--- src/rtl/dc_offset_remover.sv ---
// DC offset remover: estimates the mean of the unsigned ADC stream over
// fixed blocks of 2^BLOCK_LOG2 samples and subtracts the latest completed
// estimate from every subsequent sample. The result is a saturated signed
// output. Output is suppressed until the first block estimate exists.
module dc_offset_remover #(
    parameter int DATA_WIDTH = 12,
    parameter int BLOCK_LOG2 = 10
) (
    input  logic                  clk,
    input  logic                  rst,
    input  logic [DATA_WIDTH-1:0] adc_data,
    input  logic                  adc_valid,
    output logic [DATA_WIDTH-1:0] data_out,
    output logic                  out_valid,
    output logic                  en,
    output logic [DATA_WIDTH-1:0] mean_out,
    output logic                  sat_flag
);

    localparam int SUM_W = DATA_WIDTH + BLOCK_LOG2;

    typedef enum logic {
        ACQ = 1'b0,
        RUN = 1'b1
    } state_t;

    state_t                  state_q;
    logic [BLOCK_LOG2-1:0]   cnt_q;
    logic [SUM_W-1:0]        sum_q;
    logic [DATA_WIDTH-1:0]   mean_q;
    logic [DATA_WIDTH-1:0]   data_q;
    logic                    valid_q;
    logic                    sat_q;

    logic [SUM_W-1:0]        sum_d;
    logic                    block_done;
    logic signed [DATA_WIDTH:0] diff;
    logic                    clamp;
    logic [DATA_WIDTH-1:0]   data_d;

    // Running sum including the current sample, block boundary detect,
    // and the saturated difference against the mean held before this cycle.
    always_comb begin
        sum_d      = sum_q + SUM_W'(adc_data);
        block_done = (cnt_q == '1);
        diff       = $signed({1'b0, adc_data}) - $signed({1'b0, mean_q});
        // The two top bits disagree exactly when diff is outside the
        // DATA_WIDTH-bit signed range.
        clamp      = (diff[DATA_WIDTH] != diff[DATA_WIDTH-1]);
        data_d     = diff[DATA_WIDTH-1:0];
        if (clamp) begin
            data_d = diff[DATA_WIDTH] ? {1'b1, {(DATA_WIDTH-1){1'b0}}}
                                      : {1'b0, {(DATA_WIDTH-1){1'b1}}};
        end
    end

    // Acquisition/run state machine with accumulator, mean and output registers.
    always_ff @(posedge clk) begin
        if (rst) begin
            state_q <= ACQ;
            cnt_q   <= '0;
            sum_q   <= '0;
            mean_q  <= '0;
            data_q  <= '0;
            valid_q <= 1'b0;
            sat_q   <= 1'b0;
        end else begin
            valid_q <= 1'b0;
            if (adc_valid) begin
                cnt_q <= cnt_q + BLOCK_LOG2'(1);
                if (block_done) begin
                    // Floor division by the block length; sum restarts so
                    // the next block begins with the very next sample.
                    mean_q  <= sum_d[SUM_W-1:BLOCK_LOG2];
                    sum_q   <= '0;
                    state_q <= RUN;
                end else begin
                    sum_q <= sum_d;
                end
                if (state_q == RUN) begin
                    data_q  <= data_d;
                    valid_q <= 1'b1;
                    if (clamp) begin
                        sat_q <= 1'b1;
                    end
                end
            end
        end
    end

    assign data_out  = data_q;
    assign out_valid = valid_q;
    assign en        = (state_q == RUN);
    assign mean_out  = mean_q;
    assign sat_flag  = sat_q;

endmodule

--- config.mk ---
export PLATFORM = asap7
export DESIGN_NAME = dc_offset_remover
export DESIGN_NICKNAME = d
export VERILOG_FILES = /design/src/rtl/dc_offset_remover.sv
export SDC_FILE = /design/constraint.sdc
export NUM_CORES = 1
export LEC_CHECK = 0
export ABC_CLOCK_PERIOD_IN_PS = 310
export BUFFER_PORTS_ARGS = -buffer_cell BUFx2_ASAP7_75t_R
export CAP_MARGIN = 15
export CORE_ASPECT_RATIO = 0.9
export CORE_MARGIN = 1.2
export CORE_UTILIZATION = 48
export CORNER = BC
export CTS_CLUSTER_DIAMETER = 8
export DETAILED_ROUTE_END_ITERATION = 8
export PLACE_DENSITY_LB_ADDON = 0.15
export SKIP_LAST_GASP = 1
export SLEW_MARGIN = 20
export SYNTH_ARGS = -nofsm -noshare
export SYNTH_HDL_FRONTEND = slang
export SYNTH_SLANG_ARGS = --single-unit
--- constraint.sdc ---
# times in ps, capacitances in fF
create_clock -name clk -period 310 [get_ports clk]
set_input_delay 31 -clock clk [delete_from_list [all_inputs] [get_ports clk]]
set_output_delay 31 -clock clk [all_outputs]
set_load 3 [all_outputs]
==> impl_metrics.csv, run 1 <==
group,metric,value,unit
cts,cts_sinks,59,
floorplanning,initial_core_util,50.2,%
synthesis,synth-seq-cells,59,
synthesis,ys_warn_count,1,
sta,period_share,87.6,%
global_route,grt_max_degree,32,
placed_design,portBuffers,41,
critical_path,endpoint_kind,"register",
critical_path,worst_setup_path_start_kind,"register",
critical_path,cpPeakStageDelay,41,ps
global_route,grt_pass1_wl,1930,µm
sta,worst_hold_slack,9.39,ps
drt,vias_per_cell,7.33,
synthesis,synth_seq_area_share,28.4,%
pwr,p_per_area,11500,nW/µm²
global_route,grt_pass1_vias,3903,
critical_path,cp_cell_sequence,"INVx1, FAx1, AO21x1, AO221x1, OA211x2, AO221x1, AO21x2, MAJx2, OA211x2",
synthesis,netlist_instances,478,
drt,dr.pass1.iters,4,
pwr,irDropWorstVdd,2.85,mV
pwr,p_leak,44.9,nW
cts,cts_resized,0,
synthesis,synth.area.top_cells,"DFFHQNx1, XNOR2x2, AO21x1",
cts,cts_buffer_depth,2,
final_layout,fin_util,54.6,%
synthesis,synth_cell_type_count,40,
global_route,overflow,0,
sta,final.setup.tns,0,ps
cts,clk_pin_slew,18,ps
final_layout,syn_to_final_growth,8.88,%
final_layout,design_area,66.0,µm²
global_route,grt_usage,8.36,%
cts,clk_latency,49,ps
cts,root_buffer,"BUFx4",
final_layout,fin_nets,528,
cts,postCtsHoldBufs,0,
critical_path,cp_top_family,"compound AO/OA/AOI/OAI gates",
run_status,status,"finished clean",
drt,drt_iter0_drc,52,
critical_path,critical_path_buf_inv_count,1,
critical_path,crit_required,356,ps
cts,postCtsSetupBuffers,0,
placed_design,place.gp.congestion,0.598,
drt,drc,0,
cts,cts_tree,"built",
synthesis,synthDominantCellAreaShare,28.4,%
sta,worst_pin_slew,82.0,ps
sta,hold_viol,0,
critical_path,crit_arrival,318,ps
floorplanning,dieHeight,13.1,µm
drt,wl,1230,µm
floorplanning,die_area,186,µm²
synthesis,syn_avg_cell_area,0.127,µm²
sta,finClkSkew,4.07,ps
sta,period_minus_slack,272,ps
placed_design,place_inst,576,
synthesis,netlist_area,60.6,µm²
synthesis,yosys.area.top_type,"DFFHQNx1",
floorplanning,die_width,14.2,µm
sta,drv_slew,0,
synthesis,syn_nets,495,
sta,slew_headroom,74.4,%
placed_design,postPlaceCellArea,63.9,µm²
floorplanning,num_io_pins,42,
cts,cts_buffers,9,
drt,wire_per_inst,2.07,µm
critical_path,cpMaxStageDelayCell,"DFFHQNx1",
run,maxCapViolations,0,
placed_design,dpl.hpwl,936,µm
critical_path,critical_path.max_fanout,13,
sta,setup-violations-final,0,
critical_path,path_class,"reg2reg",
drt,route.vias.total,4337,
sta,rsz0062_at_grt,"no",
hold_path,hp-class,"in2reg",
placed_design,place_ws,29.2,ps
final_layout,insertedDiodeCount,0,
sta,fin_ws,38.5,ps
floorplanning,core_area,121,µm²
final_layout,fin_cells,592,
floorplanning,rows,38,
drt,ant_nets,0,
sta,clock.fmax,3680,MHz
cts,h-tree-depth,3,
pwr,total_power,0.762,mW
final_layout,layout-drive-gt1-share,41.1,%
layout by cell type (no fill, tap or decap), types with 4 or more instances in the layout:
cell type and instances:
AND2x2 24, AND3x1 17, AND4x1 4, AO21x1 48, AO221x1 4, AO22x1 12
AO32x1 5, AOI211x1 5, BUFx2 41, BUFx3 6, BUFx4 9, DFFHQNx1 59
INVx1 66, MAJx2 21, NAND2x1 21, NOR2x1 16, OA211x2 27, OA21x2 7
OAI21x1 9, OAI22x1 6, OR2x2 8, OR3x1 16, OR4x1 5, XNOR2x2 35
XOR2x2 14
flip-flops by register name (all words and copies together), names as in the netlist:
signal and cells:
data_out 12, out_valid 1, mean_out 12, en 1
cnt_q 10, sat_flag 1, sum_q 22
cells in the mapped netlist:
| library cell | instances |
|---|---|
| AO21x2 | 1 |
| AOI21x1 | 3 |
| XNOR2x2 | 35 |
| OA22x2 | 3 |
| AO32x1 | 5 |
| NAND3x1 | 2 |
| NAND2x1 | 21 |
| DFFHQNx1 | 59 |
| OAI22x1 | 6 |
| OA211x2 | 27 |
| OR4x1 | 5 |
| BUFx4f | 3 |
| BUFx6f | 4 |
| AND5x1 | 1 |
| OA222x2 | 1 |
| AO22x1 | 12 |
| AO21x1 | 48 |
| OA21x2 | 7 |
| MAJx2 | 21 |
| OR3x1 | 16 |
| AO221x1 | 4 |
| BUFx2 | 17 |
| AOI22x1 | 1 |
| OA31x2 | 3 |
| AOI211x1 | 5 |
| AO31x2 | 3 |
| FAx1 | 2 |
| XOR2x2 | 14 |
| OAI21x1 | 9 |
| NOR2x1 | 16 |
| OR2x2 | 8 |
| INVx1 | 66 |
| BUFx12f | 1 |
| AND2x2 | 24 |
| AND3x1 | 17 |
| AND4x1 | 4 |
| AO33x2 | 1 |
| AO22x2 | 1 |
| OR5x1 | 1 |
| XNOR2x1 | 1 |
worst paths after layout:
path                     from           to  slack, ps  depth (start not counted)
setup / recovery  mean_out[1]  data_out[0]         38                          9
hold / removal            rst     sum_q[4]          9                          2
setup reg to reg  mean_out[1]  data_out[0]         38                          9
hold reg to reg     sum_q[12]    sum_q[12]         41                          1
logic make-up (layout without fill, tap and decap cells):
family,after synthesis,after routing,synth area share (%)
compound gates,140,140,27.2
simple gates,115,115,17.2
buf+inv,91,129,8.78
flops,59,59,28.4
xor+xnor,50,50,13.3
fa+ha+maj,23,23,5.22
metal layers:
metal	wire (µm)	GRT usage [%]	vias up
M3	599	16.6	226
M4	115	2.83	42
M5	27	2.32	0
M2	481	19.0	2357
M6	0	0	0
M7	0	0	-
M1	-	-	1712
final cells by class:
class,count,area (µm²)
timing repair buffer,47,3.51
clock inverter,5,0.496
fill,637,54.8
inverter,66,2.89
multi-input combinational,328,38.1
sequential,59,17.2
clock buffer,11,1.59
tap,76,2.22
power breakdown:
part	switching, mW	internal (mW)	total, mW
sequential	0.00988	0.299	0.309
clock	0.132	0.146	0.278
combinational	0.0844	0.0904	0.175
total	0.226	0.535	0.762
(Power assumes the default switching activity.)
==> run 2: changes to the inputs <==
--- a/config.mk
+++ b/config.mk
@@ -6,7 +6,7 @@
 export NUM_CORES = 1
 export LEC_CHECK = 0
 export ABC_CLOCK_PERIOD_IN_PS = 310
-export BUFFER_PORTS_ARGS = -buffer_cell BUFx2_ASAP7_75t_R
+export BUFFER_PORTS_ARGS = -buffer_cell BUFx3_ASAP7_75t_R
 export CAP_MARGIN = 15
 export CORE_ASPECT_RATIO = 0.9
 export CORE_MARGIN = 1.2
==> run 2 against run 1 <==
  * Sequential share of layout area decreased by 0.32 points
  * Final cell count shrank 0.34%
  * Die area did not move
  * Hold slack lost 5.1 ps
  * Sequential power hardly changed
  * Setup slack got worse by 1.8 ps
  * Flip-flop and latch count is the same
  * Critical path type unchanged
  * Critical endpoint is now data_out[3]
  * Highest routed layer unchanged
==> impl_metrics.csv, run 2 (synthesis gave the netlist of run 1 again) <==
group,metric,value,unit
final_layout,layout_commonest_cell,"INVx1",
sta,worst_pin_slew,83.3,ps
drt,drt_iter0_drc,109,
final_layout,largest_register_ffs,22,
sta,finClkSkew,2.74,ps
critical_path,r2r-end,"data_out[3]",
pwr,p_per_area,12000,nW/µm²
final_layout,regMostFlops,"sum_q",
critical_path,reg2reg_from,"mean_out[1]",
cts,root_buffer,"BUFx4",
sta,period_minus_slack,273,ps
global_route,overflow,0,
drt,route.vias.total,4310,
floorplanning,die_width,14.2,µm
hold_path,min_to,"sum_q[4]",
sta,final.setup.tns,0,ps
floorplanning,rows,38,
drt,wl,1200,µm
placed_design,portBuffers,41,
sta,clock.fmax,3660,MHz
drt,ant_nets,0,
critical_path,ff2ff_path_depth,9,
final_layout,layout_common_cells,"INVx1, DFFHQNx1, AO21x1",
drt,wire_per_inst,2.04,µm
sta,setup-violations-final,0,
cts,postCtsHoldBufs,0,
drt,dr.pass1.iters,4,
cts,h-tree-depth,3,
sta,worst_hold_slack,4.26,ps
critical_path,worst_setup_path_start_kind,"register",
hold_path,min-delay-start,"rst",
floorplanning,core_area,121,µm²
final_layout,layout-drive-gt1-share,40.9,%
sta,period_share,88.2,%
critical_path,rrSetupSlack,37,ps
critical_path,cpMaxStageDelayCell,"DFFHQNx1",
critical_path,path_class,"reg2reg",
sta,rsz0062_at_grt,"no",
cts,postCtsSetupBuffers,0,
critical_path,cpPeakStageDelay,41,ps
placed_design,dpl.hpwl,928,µm
final_layout,fin_nets,527,
global_route,grt_pass1_wl,1910,µm
pwr,p_leak,46.4,nW
drt,drc,0,
cts,cts_buffer_depth,2,
placed_design,place.gp.congestion,0.590,
floorplanning,initial_core_util,50.2,%
cts,cts_sinks,59,
sta,slew_headroom,74.0,%
critical_path,critical_path.max_fanout,13,
pwr,irDropWorstVdd,4.36,mV
cts,cts_tree,"built",
critical_path,crit_required,355,ps
run_status,status,"finished clean",
critical_path,crit_arrival,318,ps
drt,vias_per_cell,7.31,
floorplanning,dieHeight,13.1,µm
sta,drv_slew,0,
final_layout,fin_util,55.3,%
sta,hold_viol,0,
global_route,grt_pass1_vias,3886,
critical_path,cp_top_family,"compound AO/OA/AOI/OAI gates",
global_route,grt_max_degree,32,
cts,cts_resized,0,
cts,cts_buffers,9,
global_route,grt_usage,8.21,%
final_layout,syn_to_final_growth,10.3,%
critical_path,endpoint_kind,"register",
pwr,total_power,0.802,mW
floorplanning,die_area,186,µm²
critical_path,cp_cell_sequence,"INVx1, FAx1, AO21x1, AO221x1, OA211x2, AO221x1, AO21x2, MAJx2, OA211x2",
hold_path,hold_depth,2,
critical_path,critical_path_buf_inv_count,1,
floorplanning,num_io_pins,42,
run,maxCapViolations,0,
cts,clk_pin_slew,15,ps
hold_path,hp-class,"in2reg",
cts,clk_latency,47,ps
final_layout,insertedDiodeCount,0,
-- run 2: cell count changes in the layout (fill, tap and decap cells not counted) --
cell    change
BUFx2      -40
BUFx3      +40
INVx5       -3
BUFx12      +1
BUFx24      +1
INVx6       -1
-- run 2: worst max path at each step --
stage,from,endpoint,slack (ps),cells past startpoint
6_report,mean_out[1],data_out[3],37,9
5_1_grt,mean_out[1],data_out[5],30,9
4_1_cts,mean_out[1],data_out[5],38,9
3_5_place_dp,adc_data[1],data_out[4],32,10
3_3_place_gp,adc_data[1],data_out[4],35,10
2_1_floorplan,mean_out[1],data_out[10],38,10
-- run 2: worst reg2reg max path, stage delays in order, from the launching register on --
cell	delay, ps
DFFHQNx1	41
INVx1	19
FAx1	23
AO21x1	21
AO221x1	20
OA211x2	27
AO221x1	26
AO21x2	40
MAJx2	33
OA211x2	22
-- run 2: final cells by class --
class                      count  area [µm²]
inverter                      66        2.89
tap                           76        2.22
sequential                    59        17.2
timing repair buffer          46        4.02
clock inverter                 1      0.0729
clock buffer                  14        2.33
multi-input combinational    328        38.1
fill                         658        54.0
-- run 2: report_power, final --
part           total, mW  internal [mW]  switching [mW]
Combinational      0.175         0.0915          0.0838
Clock              0.317          0.203           0.113
Sequential         0.310          0.300         0.00994
-- run 2: layer usage --
layer	part of all wire [%]	track usage (%)	routed length [µm]	up-vias
M1	-	-	-	1709
M2	40	19.2	479	2367
M3	48	16.2	583	202
M4	9.5	2.80	114	32
M5	2.1	1.79	25	0
M6	0	0	0	0
M7	0	0	0	-
-- run 2: through the flow --
stage / instances / setup slack [ps] / instance area [µm²]
after floorplan: 478 / 38.4 / 60.6
after global placement: 575 / 35.0 / 64.4
after detailed placement: 575 / 31.9 / 64.4
after CTS: 590 / 37.7 / 66.8
after global routing: 590 / 30.2 / 66.8
final: 590 / 36.7 / 66.8
==> run 3: changes to the inputs <==
--- a/config.mk
+++ b/config.mk
@@ -9,8 +9,8 @@
 export BUFFER_PORTS_ARGS = -buffer_cell BUFx3_ASAP7_75t_R
 export CAP_MARGIN = 15
 export CORE_ASPECT_RATIO = 0.9
-export CORE_MARGIN = 1.2
-export CORE_UTILIZATION = 48
+export CORE_MARGIN = 2
+export CORE_UTILIZATION = 55
 export CORNER = BC
 export CTS_CLUSTER_DIAMETER = 8
 export DETAILED_ROUTE_END_ITERATION = 8
==> run 3 against run 2 <==
  * Cell area grew 0.15%
  * Flip-flop and latch count did not move
  * Power shrank 0.11%
  * Via count decreased by 0.60%
  * Core utilization is 7.5 points higher
  * Die area increased by 13%
  * Global-route usage fell by 1.3 points
  * Combinational power barely moved
  * Final cell count decreased by 0.51%
  * Sequential power hardly changed
  * Setup slack improved by 3.1 ps
  * Clock skew increased by 1.1 ps
==> impl_metrics.csv, run 3 (synthesis gave the netlist of run 1 again) <==
group,metric,value,unit
sta,slew_headroom,74.5,%
sta,hold_viol,0,
sta,worst_pin_slew,81.5,ps
final_layout,multi_input_area,38.1,µm²
global_route,overflow,0,
run,maxCapViolations,0,
global_route,grt_pass1_wl,1910,µm
placed_design,place.gp.congestion,0.581,
cts,cts_tree,"built",
critical_path,endpoint_kind,"register",
pwr,total_power,0.801,mW
critical_path,cp_cell_sequence,"INVx1, FAx1, AO21x1, AO221x1, OA211x2, AO221x1, AO21x2, MAJx2, OA211x2",
final_layout,layout_commonest_cell,"INVx1",
global_route,grt_pass1_vias,3929,
cts,postCtsSetupBuffers,0,
drt,ant_nets,0,
drt,wire_per_inst,2.05,µm
placed_design,portBuffers,41,
final_layout,layout_common_cells,"INVx1, DFFHQNx1, AO21x1",
critical_path,path_class,"reg2reg",
final_layout,fin_util,62.8,%
cts,cts_sinks,59,
final_layout,seq_area,17.2,µm²
floorplanning,num_io_pins,42,
floorplanning,core_area,107,µm²
final_layout,syn_to_final_growth,10.4,%
drt,wl,1200,µm
sta,finClkSkew,3.83,ps
hold_path,hp-class,"in2reg",
pwr,irDropWorstVdd,5.22,mV
drt,drc,0,
critical_path,worst_setup_path_start_kind,"register",
cts,root_buffer,"BUFx4",
run_status,status,"finished clean",
global_route,grt_max_degree,32,
cts,clk_pin_slew,18,ps
drt,vias_per_cell,7.30,
drt,route.vias.total,4284,
sta,setup-violations-final,0,
critical_path,cp_top_family,"compound AO/OA/AOI/OAI gates",
floorplanning,rows,36,
critical_path,cpMaxStageDelayCell,"DFFHQNx1",
sta,worst_hold_slack,2.27,ps
sta,drv_slew,0,
drt,dr.pass1.iters,3,
final_layout,insertedDiodeCount,0,
final_layout,n_fill_cell,569,
critical_path,crit_arrival,316,ps
sta,period_share,87.2,%
floorplanning,die_area,210,µm²
cts,cts_buffer_depth,2,
floorplanning,initial_core_util,56.9,%
sta,clock.fmax,3700,MHz
cts,h-tree-depth,3,
sta,period_minus_slack,270,ps
final_layout,regMostFlops,"sum_q",
cts,postCtsHoldBufs,0,
sta,final.setup.tns,0,ps
final_layout,fin_cells,587,
global_route,grt_usage,6.94,%
final_layout,layout-drive-gt1-share,41.0,%
cts,clk_latency,48,ps
placed_design,place_inst,571,
sta,rsz0062_at_grt,"no",
final_layout,largest_register_ffs,22,
critical_path,critical_path_buf_inv_count,1,
cts,cts_buffers,9,
placed_design,dpl.hpwl,940,µm
pwr,p_per_area,12000,nW/µm²
critical_path,cpPeakStageDelay,41,ps
floorplanning,die_width,15.1,µm
floorplanning,dieHeight,14.0,µm
drt,drt_iter0_drc,81,
critical_path,critical_path.max_fanout,13,
final_layout,fin_nets,527,
cts,cts_resized,0,
critical_path,crit_required,356,ps
pwr,p_leak,46.4,nW
-- run 3: cell count changes in the layout (fill, tap and decap cells not counted) --
cell and change:
BUFx2 -1, CKINVDCx5p33 +1, INVx5 +2, BUFx12 -1
-- run 3: report_power, final --
group          switching [mW]  total (mW)  internal (mW)
registers             0.00995       0.309          0.299
clock network           0.130       0.317          0.186
logic                  0.0840       0.176         0.0916
total                   0.224       0.801          0.577
-- run 3: metal layers --
| layer | wire length [µm] | global-route usage (%) | up-vias |
|---|---|---|---|
| M5 | 37 | 2.03 | 2 |
| M1 | - | - | 1710 |
| M7 | 0 | 0 | - |
| M3 | 590 | 13.9 | 189 |
| M6 | 0 | 0 | 0 |
| M2 | 484 | 15.8 | 2348 |
| M4 | 89 | 1.95 | 35 |
-- run 3: area by class of cell --
cell class              count  share of cell area [%]
clock buffers              12                    3.03
clock inverters             4                   0.894
inverters                  66                    4.32
multi-input cells         328                    56.9
flip-flops and latches     59                    25.7
well taps                  72                    3.14
repair buffers             46                    6.02
-- run 3: worst reg2reg max path, stage delays in order (launching register included) --
cell	delay (ps)
DFFHQNx1	41
INVx1	18
FAx1	23
AO21x1	21
AO221x1	20
OA211x2	27
AO221x1	26
AO21x2	40
MAJx2	32
OA211x2	22
-- run 3: final timing paths --
check | start | end | slack (ps) | depth (start not counted)
max reg2reg | mean_out[1] | data_out[0] | 40 | 9
min reg2reg | sum_q[12] | sum_q[12] | 41 | 1
min | rst | sum_q[4] | 2 | 2
max | mean_out[1] | data_out[0] | 40 | 9
-- run 3: per-stage QoR --
stage	setup slack [ps]	instance area (µm²)
CTS	38.8	66.9
floorplan	38.4	60.6
global placement	35.3	64.3
detailed placement	32.8	64.3
finish	39.8	66.9
global route	33.6	66.9
